<file path="src/rtl/pipe_mux_pkg.sv">
// Shared constants and select-range helper for the pipelined N-way operand mux.
package pipe_mux_pkg;
   localparam int MAX_CH    = 16;
   localparam int DEF_WIDTH = 32;
   localparam int MAX_SEL_W = $clog2(MAX_CH);

   // Callers zero-extend their select to MAX_SEL_W before the check.
   function automatic logic sel_in_range(input logic [MAX_SEL_W-1:0] sel, input int n);
      return int'(sel) < n;
   endfunction
endpackage

</file>
<file path="src/rtl/pipe_mux_if.sv">
// Handshake and data bundle between operand sources, the mux stage and the ALU.
interface pipe_mux_if
   import pipe_mux_pkg::*;
#(
   parameter int WIDTH = DEF_WIDTH,
   parameter int N     = 4
);
   localparam int SEL_W = $clog2(N);

   logic [N*WIDTH-1:0] in_data;
   logic [SEL_W-1:0]   in_sel;
   logic               in_valid;
   logic               in_ready;
   logic               flush;
   logic [WIDTH-1:0]   out_data;
   logic               out_valid;
   logic               out_ready;
   logic               sel_err;

   modport master (
      output in_data, in_sel, in_valid, flush, out_ready,
      input  in_ready, out_data, out_valid, sel_err
   );

   modport slave (
      input  in_data, in_sel, in_valid, flush, out_ready,
      output in_ready, out_data, out_valid, sel_err
   );
endinterface

</file>
<file path="src/rtl/pipe_mux_skid.sv">
// One-entry skid register; zero-latency pass of stored beat, s_rdy is registered (empty).
module pipe_mux_skid
   import pipe_mux_pkg::*;
#(
   parameter int WIDTH = DEF_WIDTH
) (
   input  logic             clk,
   input  logic             rst_n,
   input  logic             flush,
   input  logic             s_vld,
   output logic             s_rdy,
   input  logic [WIDTH-1:0] s_dat,
   output logic             m_vld,
   input  logic             m_rdy,
   output logic [WIDTH-1:0] m_dat
);
   logic             vld_q, vld_d;
   logic [WIDTH-1:0] dat_q, dat_d;

   always_comb begin
      vld_d = vld_q;
      dat_d = dat_q;
      if (flush) begin
         vld_d = 1'b0;
      end else if (s_vld && !vld_q) begin
         vld_d = 1'b1;
         dat_d = s_dat;
      end else if (vld_q && m_rdy) begin
         vld_d = 1'b0;
      end
   end

   always_ff @(posedge clk or negedge rst_n) begin
      if (!rst_n) begin
         vld_q <= 1'b0;
         dat_q <= '0;
      end else begin
         vld_q <= vld_d;
         dat_q <= dat_d;
      end
   end

   assign s_rdy = !vld_q;
   assign m_vld = vld_q;
   assign m_dat = dat_q;
endmodule

</file>
<file path="src/rtl/pipe_mux.sv">
// Registered N-way operand select, one-cycle latency, valid/ready with flush and sticky sel_err.
// PIPE_MUX_SKID_EN adds a one-entry skid so in_ready is registered instead of following out_ready.
module pipe_mux
   import pipe_mux_pkg::*;
#(
   parameter int WIDTH = DEF_WIDTH,
   parameter int N     = 4
) (
   input  logic     clk,
   input  logic     rst_n,
   pipe_mux_if.slave bus
);
   localparam int SEL_W = $clog2(N);

   logic [WIDTH-1:0] sel_data;
   logic [WIDTH-1:0] load_data;
   logic [WIDTH-1:0] out_data_q, out_data_d;
   logic             out_valid_q, out_valid_d;
   logic             sel_err_q, sel_err_d;
   logic             accept;
   logic             out_free;
   logic             load_out;

   // Out-of-range selects match no channel and fall through to zero.
   always_comb begin
      sel_data = '0;
      for (int k = 0; k < N; k++) begin
         if (SEL_W'(k) == bus.in_sel) sel_data = bus.in_data[k*WIDTH +: WIDTH];
      end
   end

   assign out_free = !out_valid_q || bus.out_ready;

`ifdef PIPE_MUX_SKID_EN
   logic             skid_rdy;
   logic             skid_vld;
   logic [WIDTH-1:0] skid_dat;

   assign bus.in_ready = skid_rdy && !bus.flush;
   assign accept       = bus.in_valid && bus.in_ready;

   // A beat accepted while the output is stalled parks in the skid.
   pipe_mux_skid #(.WIDTH(WIDTH)) u_skid (
      .clk   (clk),
      .rst_n (rst_n),
      .flush (bus.flush),
      .s_vld (accept && !out_free),
      .s_rdy (skid_rdy),
      .s_dat (sel_data),
      .m_vld (skid_vld),
      .m_rdy (out_free),
      .m_dat (skid_dat)
   );

   assign load_out  = (skid_vld || accept) && out_free;
   assign load_data = skid_vld ? skid_dat : sel_data;
`else
   assign bus.in_ready = !bus.flush && out_free;
   assign accept       = bus.in_valid && bus.in_ready;
   assign load_out     = accept;
   assign load_data    = sel_data;
`endif

   always_comb begin
      out_valid_d = out_valid_q;
      out_data_d  = out_data_q;
      sel_err_d   = sel_err_q;
      if (bus.flush) begin
         out_valid_d = 1'b0;
         sel_err_d   = 1'b0;
      end else begin
         if (load_out) begin
            out_valid_d = 1'b1;
            out_data_d  = load_data;
         end else if (bus.out_ready) begin
            out_valid_d = 1'b0;
         end
         if (accept && !sel_in_range(MAX_SEL_W'(bus.in_sel), N)) sel_err_d = 1'b1;
      end
   end

   always_ff @(posedge clk or negedge rst_n) begin
      if (!rst_n) begin
         out_valid_q <= 1'b0;
         out_data_q  <= '0;
         sel_err_q   <= 1'b0;
      end else begin
         out_valid_q <= out_valid_d;
         out_data_q  <= out_data_d;
         sel_err_q   <= sel_err_d;
      end
   end

   assign bus.out_valid = out_valid_q;
   assign bus.out_data  = out_data_q;
   assign bus.sel_err   = sel_err_q;
endmodule
</file>
<file path="src/flat_wrapper.sv">
// flat-port wrapper written by rule: the top's interface ports become plain ports
module pipe_mux_flat import pipe_mux_pkg::*;
#(
   parameter int WIDTH = DEF_WIDTH,
   parameter int N     = 4
)
  (clk, rst_n, bus_in_data, bus_in_sel, bus_in_valid, bus_flush, bus_out_ready, bus_in_ready, bus_out_data, bus_out_valid, bus_sel_err);
  pipe_mux_if #(.WIDTH(WIDTH), .N(N)) bus_i ();
  input  logic clk;
  input  logic rst_n;
  input wire logic [$bits(bus_i.in_data)-1:0] bus_in_data;
  input wire logic [$bits(bus_i.in_sel)-1:0] bus_in_sel;
  input wire logic [$bits(bus_i.in_valid)-1:0] bus_in_valid;
  input wire logic [$bits(bus_i.flush)-1:0] bus_flush;
  input wire logic [$bits(bus_i.out_ready)-1:0] bus_out_ready;
  output wire logic [$bits(bus_i.in_ready)-1:0] bus_in_ready;
  output wire logic [$bits(bus_i.out_data)-1:0] bus_out_data;
  output wire logic [$bits(bus_i.out_valid)-1:0] bus_out_valid;
  output wire logic [$bits(bus_i.sel_err)-1:0] bus_sel_err;
  assign bus_i.in_data = bus_in_data;
  assign bus_i.in_sel = bus_in_sel;
  assign bus_i.in_valid = bus_in_valid;
  assign bus_i.flush = bus_flush;
  assign bus_i.out_ready = bus_out_ready;
  assign bus_in_ready = bus_i.in_ready;
  assign bus_out_data = bus_i.out_data;
  assign bus_out_valid = bus_i.out_valid;
  assign bus_sel_err = bus_i.sel_err;
  pipe_mux #(.WIDTH(WIDTH), .N(N)) u_core (.clk(clk), .rst_n(rst_n), .bus(bus_i));
endmodule
</file>
<file path="config.mk">
export PLATFORM = ihp-sg13g2
export DESIGN_NAME = pipe_mux_flat
export DESIGN_NICKNAME = d
export VERILOG_FILES = /design/src/rtl/pipe_mux_pkg.sv /design/src/rtl/pipe_mux_if.sv /design/src/rtl/pipe_mux_skid.sv /design/src/rtl/pipe_mux.sv /design/src/flat_wrapper.sv
export SDC_FILE = /design/constraint.sdc
export NUM_CORES = 1
export LEC_CHECK = 0
export ABC_CLOCK_PERIOD_IN_PS = 830
export BUFFER_PORTS_ARGS = -buffer_cell sg13g2_buf_2
export CELL_PAD_IN_SITES_DETAIL_PLACEMENT = 0
export CELL_PAD_IN_SITES_GLOBAL_PLACEMENT = 1
export CORE_ASPECT_RATIO = 1.1
export CORE_MARGIN = 20
export CORE_UTILIZATION = 30
export DETAILED_ROUTE_END_ITERATION = 8
export GPL_TIMING_DRIVEN = 0
export HOLD_SLACK_MARGIN = 0.02
export PLACE_DENSITY_LB_ADDON = 0.08
export SYNTH_ARGS = -nofsm -noshare
export SYNTH_HDL_FRONTEND = slang
export SYNTH_SLANG_ARGS = --single-unit
</file>
<file path="constraint.sdc">
create_clock -name clk -period 0.83 [get_ports clk]
set_input_delay 0.083 -clock clk [delete_from_list [all_inputs] [get_ports clk]]
set_output_delay 0.083 -clock clk [all_outputs]
set_load 0.03 [all_outputs]
</file>
-- Word level (Yosys, flattened, before mapping)
Index checks and enable logic that the tools add are counted.
- multipliers: 0
- multiplexer cells: 7
- reductions and logical operators: 8
- $lt $le $gt $ge: 0
- divide/modulo/power cells: 0
- add/sub/neg operators: 0
- equality and inequality tests: 3
- bitwise gates (word level): 1
- shift operators: 0
- operators by type and width (kind ; number):
    $mux 32 ; 4
    $eq 2x2->1 const A ; 2
    $mux 1 ; 3
    $reduce_bool 3->1 ; 1
    $eq 1x2->1 const A ; 1
    $logic_and 1x1->1 ; 2
    $logic_not 1->1 ; 2
    $logic_not 2->1 ; 1
    $reduce_and 2->1 ; 1
    $logic_or 1x1->1 ; 1
    $not 1->1 ; 1
- memory bits (read-only): 0
- output and inout bits: 35
- bits in writable memories: 0
- bits in registers: 33
- word-level logic and storage cells: 21
- memories kept: 0
- latch bits: 0

-- Longest topological paths before layout
Gate-level depths: netlist (run 1).
- depth in word-level cells: 6
- mapped depth: 4
- mapped depth without buffers: 3

-- Worst setup path after synthesis (run 1)
No wires, ideal clock.
- kind: flip-flop to flip-flop
- start: register u_core.out_valid_q (netlist: u_core.bus.out_valid)
- end: register u_core.out_data_q[0] (netlist: u_core.bus.out_data[0])
- period minus slack after synthesis: 0.990 ns
- path buffers: 1
- setup time: 0.122 ns
- cell stages (with the launch flop): 5
- required time: 0.708 ns
- arrival time: 0.868 ns
- path slack: -0.160 ns
- path through: dfrbpq_1 > nor2b_2 > nor3_2 > buf_8 > mux2_1
- longest elaborated chain between the ends: 5
- RTL lines (item ; RTL line ; text):
    from (decl) ; pipe_mux.sv:18 ; logic out_valid_q, out_valid_d;
    from (signal assigned) ; pipe_mux.sv:88 ; out_valid_q <= out_valid_d;
    $logic_not 1->1 ; pipe_mux.sv:32 ; assign out_free = !out_valid_q || bus.out_ready;
    $logic_or 1x1->1 ; pipe_mux.sv:32 ;
    $logic_and 1x1->1 ; pipe_mux.sv:58 ; assign bus.in_ready = !bus.flush && out_free;
    $logic_and 1x1->1 ; pipe_mux.sv:59 ; assign accept = bus.in_valid && bus.in_ready;
    $reduce_and 2->1 (no source line) ; n/a ;
    to (signal assigned) ; pipe_mux.sv:89 ; out_data_q <= out_data_d;
    to (decl) ; pipe_mux.sv:17 ; logic [WIDTH-1:0] out_data_q, out_data_d;
Every way passes these cells.
A chain may end at the register's enable or synchronous reset.

-- Worst setup path in the final report (run 1)
- start: register u_core.out_valid_q (netlist: u_core.bus.out_valid)
- end: register u_core.out_data_q[10] (netlist: u_core.bus.out_data[10])
Same word-level chain as after synthesis.

==> flow_metrics.py, run 1 <==
metrics = {
    "status": {
        "outcome": "finished, violations left",
        "violations": "negative setup slack",
    },
    "drt": {
        "drtPass1Iterations": 4,
        "vias": 1641,
        "drc": 0,
        "wl_per_cell_um": 36.8,
        "drtIter0Drc": 55,
        "antenna_left": 0,
        "via_per_inst": 5.16,
        "drt-total-wl_um": 11700,
    },
    "final_layout": {
        "fin_nets": 448,
        "finish.instance_area_mm2": 0.00573,
        "antenna_cells": 0,
        "drive_gt1_share_pct": 62.3,
        "syn_to_final_growth_pct": 56.6,
    },
    "synthesis": {
        "ys_ff_latch": 33,
        "synthTopCellsByCount": "dfrbpq_1, mux4_1, mux2_1",
        "syn_nets": 251,
        "synthesis.area_mm2": 0.00366,
        "avgSynthCellArea_um2": 31.5,
        "synth_area_leaders": "dfrbpq_1, mux4_1, mux2_1",
        "yosysTopAreaCell": "dfrbpq_1",
        "ys_seq_area_share_pct": 44.2,
        "synth_cells": 116,
        "synth_top_area_share_pct": 44.2,
        "netlist-cell-type-count": 13,
        "yosys_warnings": 1,
        "yosysMostFrequentCell": "dfrbpq_1",
        "synth_ff_type": "dfrbpq_1",
    },
    "timing": {
        "fin_skew_ns": 0.00307,
        "finalCriticalPeriod_ns": 0.894,
        "worst_slack_ns": -0.0638,
        "period_share_pct": 108,
        "hold_viol": 0,
        "rsz0062_at_grt": "true",
        "relSlewSlack_pct": 88.5,
        "maxSlewViolCount": 0,
        "finalSetupViolations": 30,
        "drv_fanout": 0,
        "max_clock_freq_mhz": 1120,
        "worst-slew-pin-transition_ns": 0.288,
    },
    "clock_network": {
        "cts_buffer_depth": 2,
        "htreeDepth": 3,
        "cts_buffers": 9,
        "insertion_delay_ns": 0.22,
        "clockRootBuffer": "buf_4",
        "path_clk_slew_ns": 0.04,
        "cts_tree": "built",
        "cts.sinks": 33,
    },
    "worst_hold_path": {
        "hold_depth": 3,
        "hp-class": "in -> reg",
        "worstHoldStart": "bus_in_valid",
        "min_to": "u_core.bus.out_valid$_DFFE_PN0P_",
    },
    "placed_design": {
        "dp_slack_ns": -0.502,
        "io_buffers": 166,
        "gp_congestion": 0.594,
        "hpwl_um": 10200,
        "placed_area_mm2": 0.00527,
    },
    "global_route": {
        "antenna_found_initial": 0,
        "grt_usage_pct": 6.98,
        "grt_max_degree": 9,
        "grt_pass1_wl_um": 16500,
        "grt_pass1_vias": 2036,
        "overflow": 0,
    },
    "floorplan": {
        "taps": 0,
        "die_area_mm2": 0.0226,
        "initial_core_util_pct": 31.7,
        "core-area_mm2": 0.0115,
        "die_y_um": 156,
        "io_pins": 170,
        "rows": 29,
        "die_x_um": 145,
    },
    "critical_path": {
        "r2r_start": "u_core.bus.out_valid$_DFFE_PN0P_",
        "path_class": "reg -> reg",
        "reg2reg_to": "u_core.bus.out_data[10]$_DFFE_PN0P_",
        "cp-start-kind": "flop",
        "cp_max_fo": 8,
        "cp-end-kind": "flop",
        "arrival_ns": 1.00,
        "r2r_slack_ns": -0.06,
        "worst_ep_required_time_ns": 0.94,
        "worst-r2r-cell-count": 6,
    },
    "power": {
        "power_leakage_nw": 411,
        "ir_drop_mv": 7.08,
        "finalPower_w": 0.00493,
        "p_per_area_mw_per_mm2": 861,
    },
    "flow_run": {
        "cap_violations": 0,
    },
}
what timing repair did:
item / in CTS / in global routing
pin swaps: 1 / 0
gates cloned: 0 / 0
gates resized for setup: 18 / 1
endpoints found under the hold margin: 1 / 0
hold buffers: 1 / 0
setup endpoints to repair: 32 / 33
setup buffers: 4 / 1
metal layers:
layer,wire length (µm),global-route usage [%]
Metal4,52,0
Metal2,6210,17.1
Metal3,5430,11.5
Metal5,0,0
area by class of cell:
| type | count | area, µm² |
|---|---|---|
| timing repair buffer | 186 | 1840 |
| sequential | 33 | 1620 |
| multi-input combinational | 69 | 1850 |
| clock buffer | 9 | 131 |
| buffer | 12 | 240 |
| clock inverter | 7 | 38.1 |
| inverter | 1 | 5.44 |
| tie | 1 | 7.26 |
| fill | 656 | 5790 |
how the worst max path moves through the flow:
stage | from | end | slack (ns) | cells after the start
2_1_floorplan | u_core.bus.out_valid$_DFFE_PN0P_ | u_core.bus.out_data[0]$_DFFE_PN0P_ | -0.14 | 4
3_3_place_gp | u_core.bus.out_valid$_DFFE_PN0P_ | u_core.bus.out_data[29]$_DFFE_PN0P_ | -0.20 | 4
3_5_place_dp | u_core.bus.out_valid$_DFFE_PN0P_ | u_core.bus.out_data[0]$_DFFE_PN0P_ | -0.50 | 5
4_1_cts | u_core.bus.out_valid$_DFFE_PN0P_ | u_core.bus.out_data[4]$_DFFE_PN0P_ | -0.07 | 6
5_1_grt | u_core.bus.out_valid$_DFFE_PN0P_ | u_core.bus.out_data[10]$_DFFE_PN0P_ | -0.11 | 6
6_report | u_core.bus.out_valid$_DFFE_PN0P_ | u_core.bus.out_data[10]$_DFFE_PN0P_ | -0.06 | 6
flip-flops by register name, summed over array words and instances (netlist names):
name and count:
u_core.bus.out_data 32, u_core.bus.out_valid 1
layout by cell type, fill, tap and decap left out, types with 2 or more instances in the layout:
cell type	netlist	routed
buf_4	5	14
buf_2	1	171
nor2_1	3	3
mux2_1	30	30
buf_1	3	13
mux4_1	32	32
mux2_2	2	2
buf_16	0	7
inv_1	1	8
dfrbpq_1	33	32
critical path, cell delays in order (launching register included):
cell	delay, ns
dfrbpq_2	0.19
nor2b_2	0.08
nor3_2	0.09
buf_8	0.12
buf_16	0.07
buf_16	0.07
mux2_1	0.16
kinds of logic (layout without fill, tap and decap cells):
kind of cell / count (synthesis) / count (layout) / share of synthesized area, %
buffers and inverters: 13 / 215 / 4.91
DFF: 33 / 33 / 44.2
muxes: 64 / 64 / 49.3
other: 1 / 1 / 0.198
and+or+nand+nor: 5 / 5 / 1.39
power by group:
group          switching, W  internal [W]
clock network      0.000406      0.000422
logic              0.000667      0.000784
registers          0.000102       0.00255
through the flow:
stage | utilization (%) | std cells | hold slack (ns) | TNS (ns)
CTS | 49.6 | 317 | 0.0382 | -1.82
floorplan | - | 116 | 0.139 | -4.41
global route | 49.7 | 318 | 0.0410 | -2.71
detailed placement | 45.7 | 296 | 0.230 | -13.05
global placement | 44.8 | 282 | 0.226 | -6.01
finish | 49.7 | 318 | 0.0455 | -1.50
Power figures use the tool's default switching activity.
==> run 2, diff against run 1 <==
--- a/config.mk
+++ b/config.mk
@@ -6,13 +6,13 @@
 export NUM_CORES = 1
 export LEC_CHECK = 0
 export ABC_CLOCK_PERIOD_IN_PS = 830
-export BUFFER_PORTS_ARGS = -buffer_cell sg13g2_buf_2
 export CELL_PAD_IN_SITES_DETAIL_PLACEMENT = 0
 export CELL_PAD_IN_SITES_GLOBAL_PLACEMENT = 1
 export CORE_ASPECT_RATIO = 1.1
 export CORE_MARGIN = 20
-export CORE_UTILIZATION = 30
+export CORE_UTILIZATION = 44
 export DETAILED_ROUTE_END_ITERATION = 8
+export DONT_BUFFER_PORTS = 1
 export GPL_TIMING_DRIVEN = 0
 export HOLD_SLACK_MARGIN = 0.02
 export PLACE_DENSITY_LB_ADDON = 0.08
==> run 2 against run 1 <==
Compared with the run above: the flow finishes with violations (max-fanout violations, negative setup slack); fmax is 8.5% lower; highest routed layer unchanged; global-route usage grew 0.60 points; critical endpoint is now u_core.bus.out_data[7]$_DFFE_PN0P_; first-iteration DRC count increased by 64%.
==> flow_metrics.py, run 2 (synthesis results as in run 1) <==
metrics = {
    "floorplan": {
        "initial_core_util_pct": 46.7,
        "die_y_um": 136,
        "rows": 24,
        "taps": 0,
        "die_x_um": 127,
        "die_area_mm2": 0.0172,
        "core-area_mm2": 0.00784,
        "io_pins": 170,
    },
    "placed_design": {
        "hpwl_um": 8020,
        "dp_slack_ns": -0.510,
        "gp_congestion": 0.626,
        "io_buffers": 0,
    },
    "drt": {
        "antenna_left": 0,
        "drtIter0Drc": 90,
        "wl_metal3_um": 4580,
        "drt-total-wl_um": 9550,
        "via_per_inst": 7.57,
        "drc": 0,
        "wl_metal4_um": 12,
        "wl_per_cell_um": 64.5,
        "vias": 1120,
        "wl_metal2_um": 4950,
        "drtPass1Iterations": 4,
    },
    "final_layout": {
        "syn_to_final_growth_pct": 13.1,
        "fin_nets": 278,
        "antenna_cells": 0,
        "fill_cells": 408,
        "drive_gt1_share_pct": 20.9,
        "multi_input_area_mm2": 0.00186,
        "layout_common_cells": "mux4_1, dfrbpq_1, mux2_1",
        "largest_reg_flops": 32,
        "regArea_mm2": 0.00162,
    },
    "timing": {
        "setup_tns_ns": -3.68,
        "maxSlewViolCount": 0,
        "finalSetupViolations": 33,
        "rsz0062_at_grt": "true",
        "hold_viol": 0,
        "max_clock_freq_mhz": 1020,
        "finalCriticalPeriod_ns": 0.977,
        "drv_fanout": 1,
        "worst-slew-pin-transition_ns": 0.330,
        "relSlewSlack_pct": 86.8,
        "worst_slack_ns": -0.147,
        "period_share_pct": 118,
        "fin_skew_ns": 0.00269,
    },
    "critical_path": {
        "cp-end-kind": "flop",
        "reg2reg_to": "u_core.bus.out_data[7]$_DFFE_PN0P_",
        "cp.buffers_inverters": 3,
        "worst-r2r-cell-count": 6,
        "slowest_delay_ns": 0.23,
        "cp_max_fo": 8,
        "cp-start-kind": "flop",
        "crit_family": "buffers and inverters",
        "r2r_start": "u_core.bus.out_valid$_DFFE_PN0P_",
        "path_cells": "nor2b_2, nor3_2, buf_8, buf_8, buf_16, mux2_1",
        "path_class": "reg -> reg",
        "crit_path_top_delay_cell": "dfrbpq_2",
        "worst_ep_required_time_ns": 0.93,
        "arrival_ns": 1.08,
        "critPathMostFrequentCell": "buf_8",
        "r2r_slack_ns": -0.15,
    },
    "clock_network": {
        "cts_buffers": 9,
        "cts.sinks": 33,
        "htreeDepth": 3,
        "clockRootBuffer": "buf_4",
        "cts_tree": "built",
        "cts_buffer_depth": 2,
        "insertion_delay_ns": 0.22,
        "path_clk_slew_ns": 0.04,
    },
    "status": {
        "outcome": "finished, violations left",
        "violations": "max-fanout violations, negative setup slack",
    },
    "global_route": {
        "overflow": 0,
        "grt_pass1_wl_um": 12800,
        "antenna_found_initial": 0,
        "grt_max_degree": 34,
        "grt_pass1_vias": 1331,
        "grt_usage_pct": 7.58,
    },
    "flow_run": {
        "cap_violations": 0,
    },
    "power": {
        "ir_drop_mv": 6.55,
        "p_per_area_mw_per_mm2": 1080,
        "power_leakage_nw": 263,
    },
    "worst_hold_path": {
        "hp-class": "in -> async",
    },
}
[run 2: cell types whose count changed in the layout (fill, tap and decap cells not counted), sizes merged]
cell         previous run  this run
buf                   206        35
dlygate4sd3             1         2
[run 2: worst max-delay path by stage]
stage,start,endpoint,slack (ns),cells past startpoint
after CTS,u_core.bus.out_valid$_DFFE_PN0P_,u_core.bus.out_data[7]$_DFFE_PN0P_,-0.14,6
final,u_core.bus.out_valid$_DFFE_PN0P_,u_core.bus.out_data[7]$_DFFE_PN0P_,-0.15,6
after detailed placement,u_core.bus.out_valid$_DFFE_PN0P_,u_core.bus.out_data[7]$_DFFE_PN0P_,-0.51,5
after floorplan,u_core.bus.out_valid$_DFFE_PN0P_,u_core.bus.out_data[0]$_DFFE_PN0P_,-0.14,4
after global placement,u_core.bus.out_valid$_DFFE_PN0P_,u_core.bus.out_data[9]$_DFFE_PN0P_,-0.24,4
after global routing,u_core.bus.out_valid$_DFFE_PN0P_,u_core.bus.out_data[4]$_DFFE_PN0P_,-0.17,6
[run 2: timing repair]
item / 4_1_cts / 5_1_grt
pin swaps: 2 / 1
hold buffers: 2 / 1
hold endpoints to repair: 34 / 33
endpoints found under the setup margin: 33 / 33
gates resized for setup: 14 / 1
setup buffers: 4 / 3
[run 2: metrics by stage]
stage / total power, W / util (%) / instances / hold WS [ns] / cell area [µm²]
floorplan: 0.00346 / - / 116 / 0.139 / 3660
global placement: 0.00360 / 46.7 / 116 / 0.142 / 3660
detailed placement: 0.00362 / 47.4 / 124 / 0.143 / 3720
CTS: 0.00449 / 52.0 / 145 / -0.0346 / 4080
global route: 0.00465 / 52.8 / 148 / 0.0366 / 4140
finish: 0.00448 / 52.8 / 148 / 0.0637 / 4140
[run 2: routing by layer]
metal / part of all wire (%) / vias up / global-route usage, %
Metal5: 0 / - / 0
Metal1: - / 592 / -
Metal4: 0.13 / 0 / 0
Metal3: 48 / 4 / 12.5
Metal2: 52 / 524 / 18.6
[run 2: area by class of cell]
class | count | area share (%)
tie | 1 | 0.175
buffer | 12 | 4.21
inverter | 1 | 0.132
clock buffer | 9 | 3.16
sequential | 33 | 39.1
multi-input combinational | 69 | 44.9
timing repair buffer | 16 | 7.41
clock inverter | 7 | 0.921
[run 2: where the power goes]
group	switching, W	total [W]	internal [W]
sequential	0.000481	0.00304	0.00256
combinational	0.000181	0.000620	0.000439
clock	0.000397	0.000819	0.000422
total	0.00106	0.00448	0.00342
==> run 3, diff against run 2 <==
--- a/config.mk
+++ b/config.mk
@@ -5,12 +5,13 @@
 export SDC_FILE = /design/constraint.sdc
 export NUM_CORES = 1
 export LEC_CHECK = 0
+export ABC_AREA = 1
 export ABC_CLOCK_PERIOD_IN_PS = 830
 export CELL_PAD_IN_SITES_DETAIL_PLACEMENT = 0
 export CELL_PAD_IN_SITES_GLOBAL_PLACEMENT = 1
 export CORE_ASPECT_RATIO = 1.1
 export CORE_MARGIN = 20
-export CORE_UTILIZATION = 44
+export CORE_UTILIZATION = 40
 export DETAILED_ROUTE_END_ITERATION = 8
 export DONT_BUFFER_PORTS = 1
 export GPL_TIMING_DRIVEN = 0
==> run 3 against run 2 <==
Compared with the run above: the flow still finishes with violations (max-fanout violations, negative setup slack); sequential share of layout area decreased by 10 points; register-to-register slack better by 0.02 ns; design area grew 35%; final cell count rose to 2.9 times the previous value; clock power rose by 6.6%; count of clock-buffer cells in the layout unchanged; die area is 28% higher; critical path type unchanged; largest cell class unchanged.
==> flow_metrics.py, run 3 <==
metrics = {
    "timing": {
        "period_share_pct": 116,
        "maxSlewViolCount": 0,
        "hold_ws_ns": 0.0580,
        "worst-slew-pin-transition_ns": 0.276,
        "drv_fanout": 1,
        "relSlewSlack_pct": 89.0,
        "worst_slack_ns": -0.131,
        "rsz0062_at_grt": "true",
        "max_clock_freq_mhz": 1040,
        "setup_tns_ns": -3.51,
        "fin_skew_ns": 0.00767,
        "hold_viol": 0,
        "finalSetupViolations": 33,
        "finalCriticalPeriod_ns": 0.961,
    },
    "power": {
        "p_per_area_mw_per_mm2": 813,
        "finalPower_w": 0.00454,
        "power_leakage_nw": 390,
        "ir_drop_mv": 17.4,
    },
    "synthesis": {
        "yosys_warnings": 1,
        "yosysTopAreaCell": "dfrbpq_1",
        "synth_ff_type": "dfrbpq_1",
        "synth_top_area_share_pct": 34.4,
        "syn_nets": 500,
        "muxShareOfSynthArea_pct": 0,
        "synth_cells": 365,
        "synth_compound_area_share_pct": 9.92,
        "yosysMostFrequentCell": "nand2_1",
        "synth_comb_area_leader": "simple AND/OR/NAND/NOR gates",
        "ys_seq_area_share_pct": 34.4,
        "synth_xor_area_share_pct": 0,
        "synthSimpleGateAreaFrac_pct": 45.5,
        "synthesis.area_mm2": 0.00470,
        "netlist-cell-type-count": 16,
        "synthTopCellsByCount": "nand2_1, nand3_1, nor2_1",
        "synth_area_leaders": "dfrbpq_1, nand3_1, nand2_1",
        "avgSynthCellArea_um2": 12.9,
        "ys_ff_latch": 33,
    },
    "global_route": {
        "grt_usage_pct": 9.97,
        "grt_max_degree": 34,
        "grt_pass1_vias": 2819,
        "overflow": 0,
        "grt_pass1_wl_um": 22600,
        "antenna_found_initial": 0,
    },
    "clock_network": {
        "cts_tree": "built",
        "path_clk_slew_ns": 0.04,
        "htreeDepth": 3,
        "cts.sinks": 33,
        "clockRootBuffer": "buf_4",
        "cts_buffer_depth": 2,
        "insertion_delay_ns": 0.23,
        "cts_buffers": 9,
    },
    "drt": {
        "drtPass1Iterations": 4,
        "antenna_left": 0,
        "wl_metal4_um": 503,
        "vias": 2566,
        "via_per_inst": 6.08,
        "drtIter0Drc": 125,
        "wl_per_cell_um": 37.9,
        "wl_metal2_um": 8020,
        "drc": 0,
        "drt-total-wl_um": 16000,
        "wl_metal3_um": 7450,
    },
    "final_layout": {
        "antenna_cells": 0,
        "layout_common_cells": "nand2_1, nand3_1, nor2_1",
        "largest_reg_flops": 32,
        "final_util_pct": 49.3,
        "fin_nets": 552,
        "layout.cells.most_common": "nand2_1",
        "syn_to_final_growth_pct": 18.7,
        "drive_gt1_share_pct": 26.3,
        "fill_cells": 714,
    },
    "critical_path": {
        "cp-start-kind": "flop",
        "crit_family": "buffers and inverters",
        "path_class": "reg -> reg",
        "worst_ep_required_time_ns": 0.93,
        "arrival_ns": 1.06,
        "reg2reg_to": "u_core.bus.out_data[7]$_DFFE_PN0P_",
        "crit_start": "u_core.bus.out_valid$_DFFE_PN0P_",
        "crit_path_top_delay_cell": "dfrbpq_2",
        "r2r_start": "u_core.bus.out_valid$_DFFE_PN0P_",
        "worst-r2r-cell-count": 8,
        "r2r_slack_ns": -0.13,
        "cp.buffers_inverters": 4,
        "cp-end-kind": "flop",
        "slowest_delay_ns": 0.23,
        "cp.depth": 8,
        "critPathMostFrequentCell": "buf_16",
        "path_cells": "nand2_2, nand3_1, inv_4, buf_16, buf_16, buf_16, nor2_2, a21oi_2",
        "cp_max_fo": 8,
        "worstSetupEndpoint": "u_core.bus.out_data[7]$_DFFE_PN0P_",
    },
    "floorplan": {
        "die_y_um": 154,
        "taps": 0,
        "io_pins": 170,
        "rows": 29,
        "die_x_um": 143,
        "core-area_mm2": 0.0113,
        "initial_core_util_pct": 41.6,
        "die_area_mm2": 0.0220,
    },
    "placed_design": {
        "hpwl_um": 13000,
        "gp_congestion": 0.584,
        "io_buffers": 0,
    },
    "status": {
        "violations": "max-fanout violations, negative setup slack",
        "outcome": "finished, violations left",
    },
    "flow_run": {
        "cap_violations": 0,
    },
    "worst_hold_path": {
        "hp-class": "in -> async",
    },
}
[run 3: changes by cell type after synthesis, sizes merged]
cell	before	now
inv	1	7
nand2	0	97
mux2	32	0
mux4	32	0
buf	12	30
nand3	0	95
a21oi	0	34
nor2	3	67
nor3	1	0
[run 3: per-layer routing]
| layer | share of wire, % | track usage (%) | vias up |
|---|---|---|---|
| Metal4 | 3.1 | 0.475 | 2 |
| Metal2 | 50 | 23.6 | 1165 |
| Metal1 | - | - | 1339 |
| Metal5 | 0.088 | 0 | - |
| Metal3 | 47 | 16.5 | 60 |
[run 3: repair_timing]
action	4_1_cts	5_1_grt
endpoints found under the hold margin	34	33
setup buffers	8	2
hold buffers	2	1
endpoints found under the setup margin	33	33
pin swaps	3	2
gates resized for setup	44	1
[run 3: worst min-delay path by stage]
stage,start,to,depth (start not counted)
after CTS,rst_n,u_core.bus.out_data[19]$_DFFE_PN0P_,0
after detailed placement,bus_flush,u_core.bus.out_valid$_DFFE_PN0P_,1
after global placement,bus_flush,u_core.bus.out_valid$_DFFE_PN0P_,1
after global routing,rst_n,u_core.bus.out_data[23]$_DFFE_PN0P_,1
after floorplan,bus_flush,u_core.bus.out_valid$_DFFE_PN0P_,1
final,rst_n,u_core.bus.out_data[23]$_DFFE_PN0P_,1
[run 3: cell type report]
cell class | count | area [µm²] | area share [%]
tie | 1 | 7.26 | 0.130
clock buffer | 9 | 131 | 2.34
sequential | 33 | 1620 | 29.0
timing repair buffer | 41 | 604 | 10.8
clock inverter | 7 | 38.1 | 0.683
buffer | 30 | 492 | 8.81
multi-input combinational | 294 | 2640 | 47.3
inverter | 7 | 52.6 | 0.943
[run 3: cell families after synthesis]
kind of cell           count (synthesis)
buffers and inverters                 37
AOI/OAI and AO/OA                     34
other                                  1
and+or+nand+nor                      260
DFF                                   33
[run 3: power breakdown]
group	switching [W]	internal [W]
clock	0.000450	0.000423
sequential	0.000402	0.00243
combinational	0.000433	0.000395
[run 3: stage by stage]
step,instance area [µm²],setup WS [ns],std cells
detailed placement,4920,-0.647,395
floorplan,4700,0.00596,365
global placement,4700,-0.116,365
finish,5580,-0.131,422
global route,5580,-0.202,422
CTS,5530,-0.0998,420
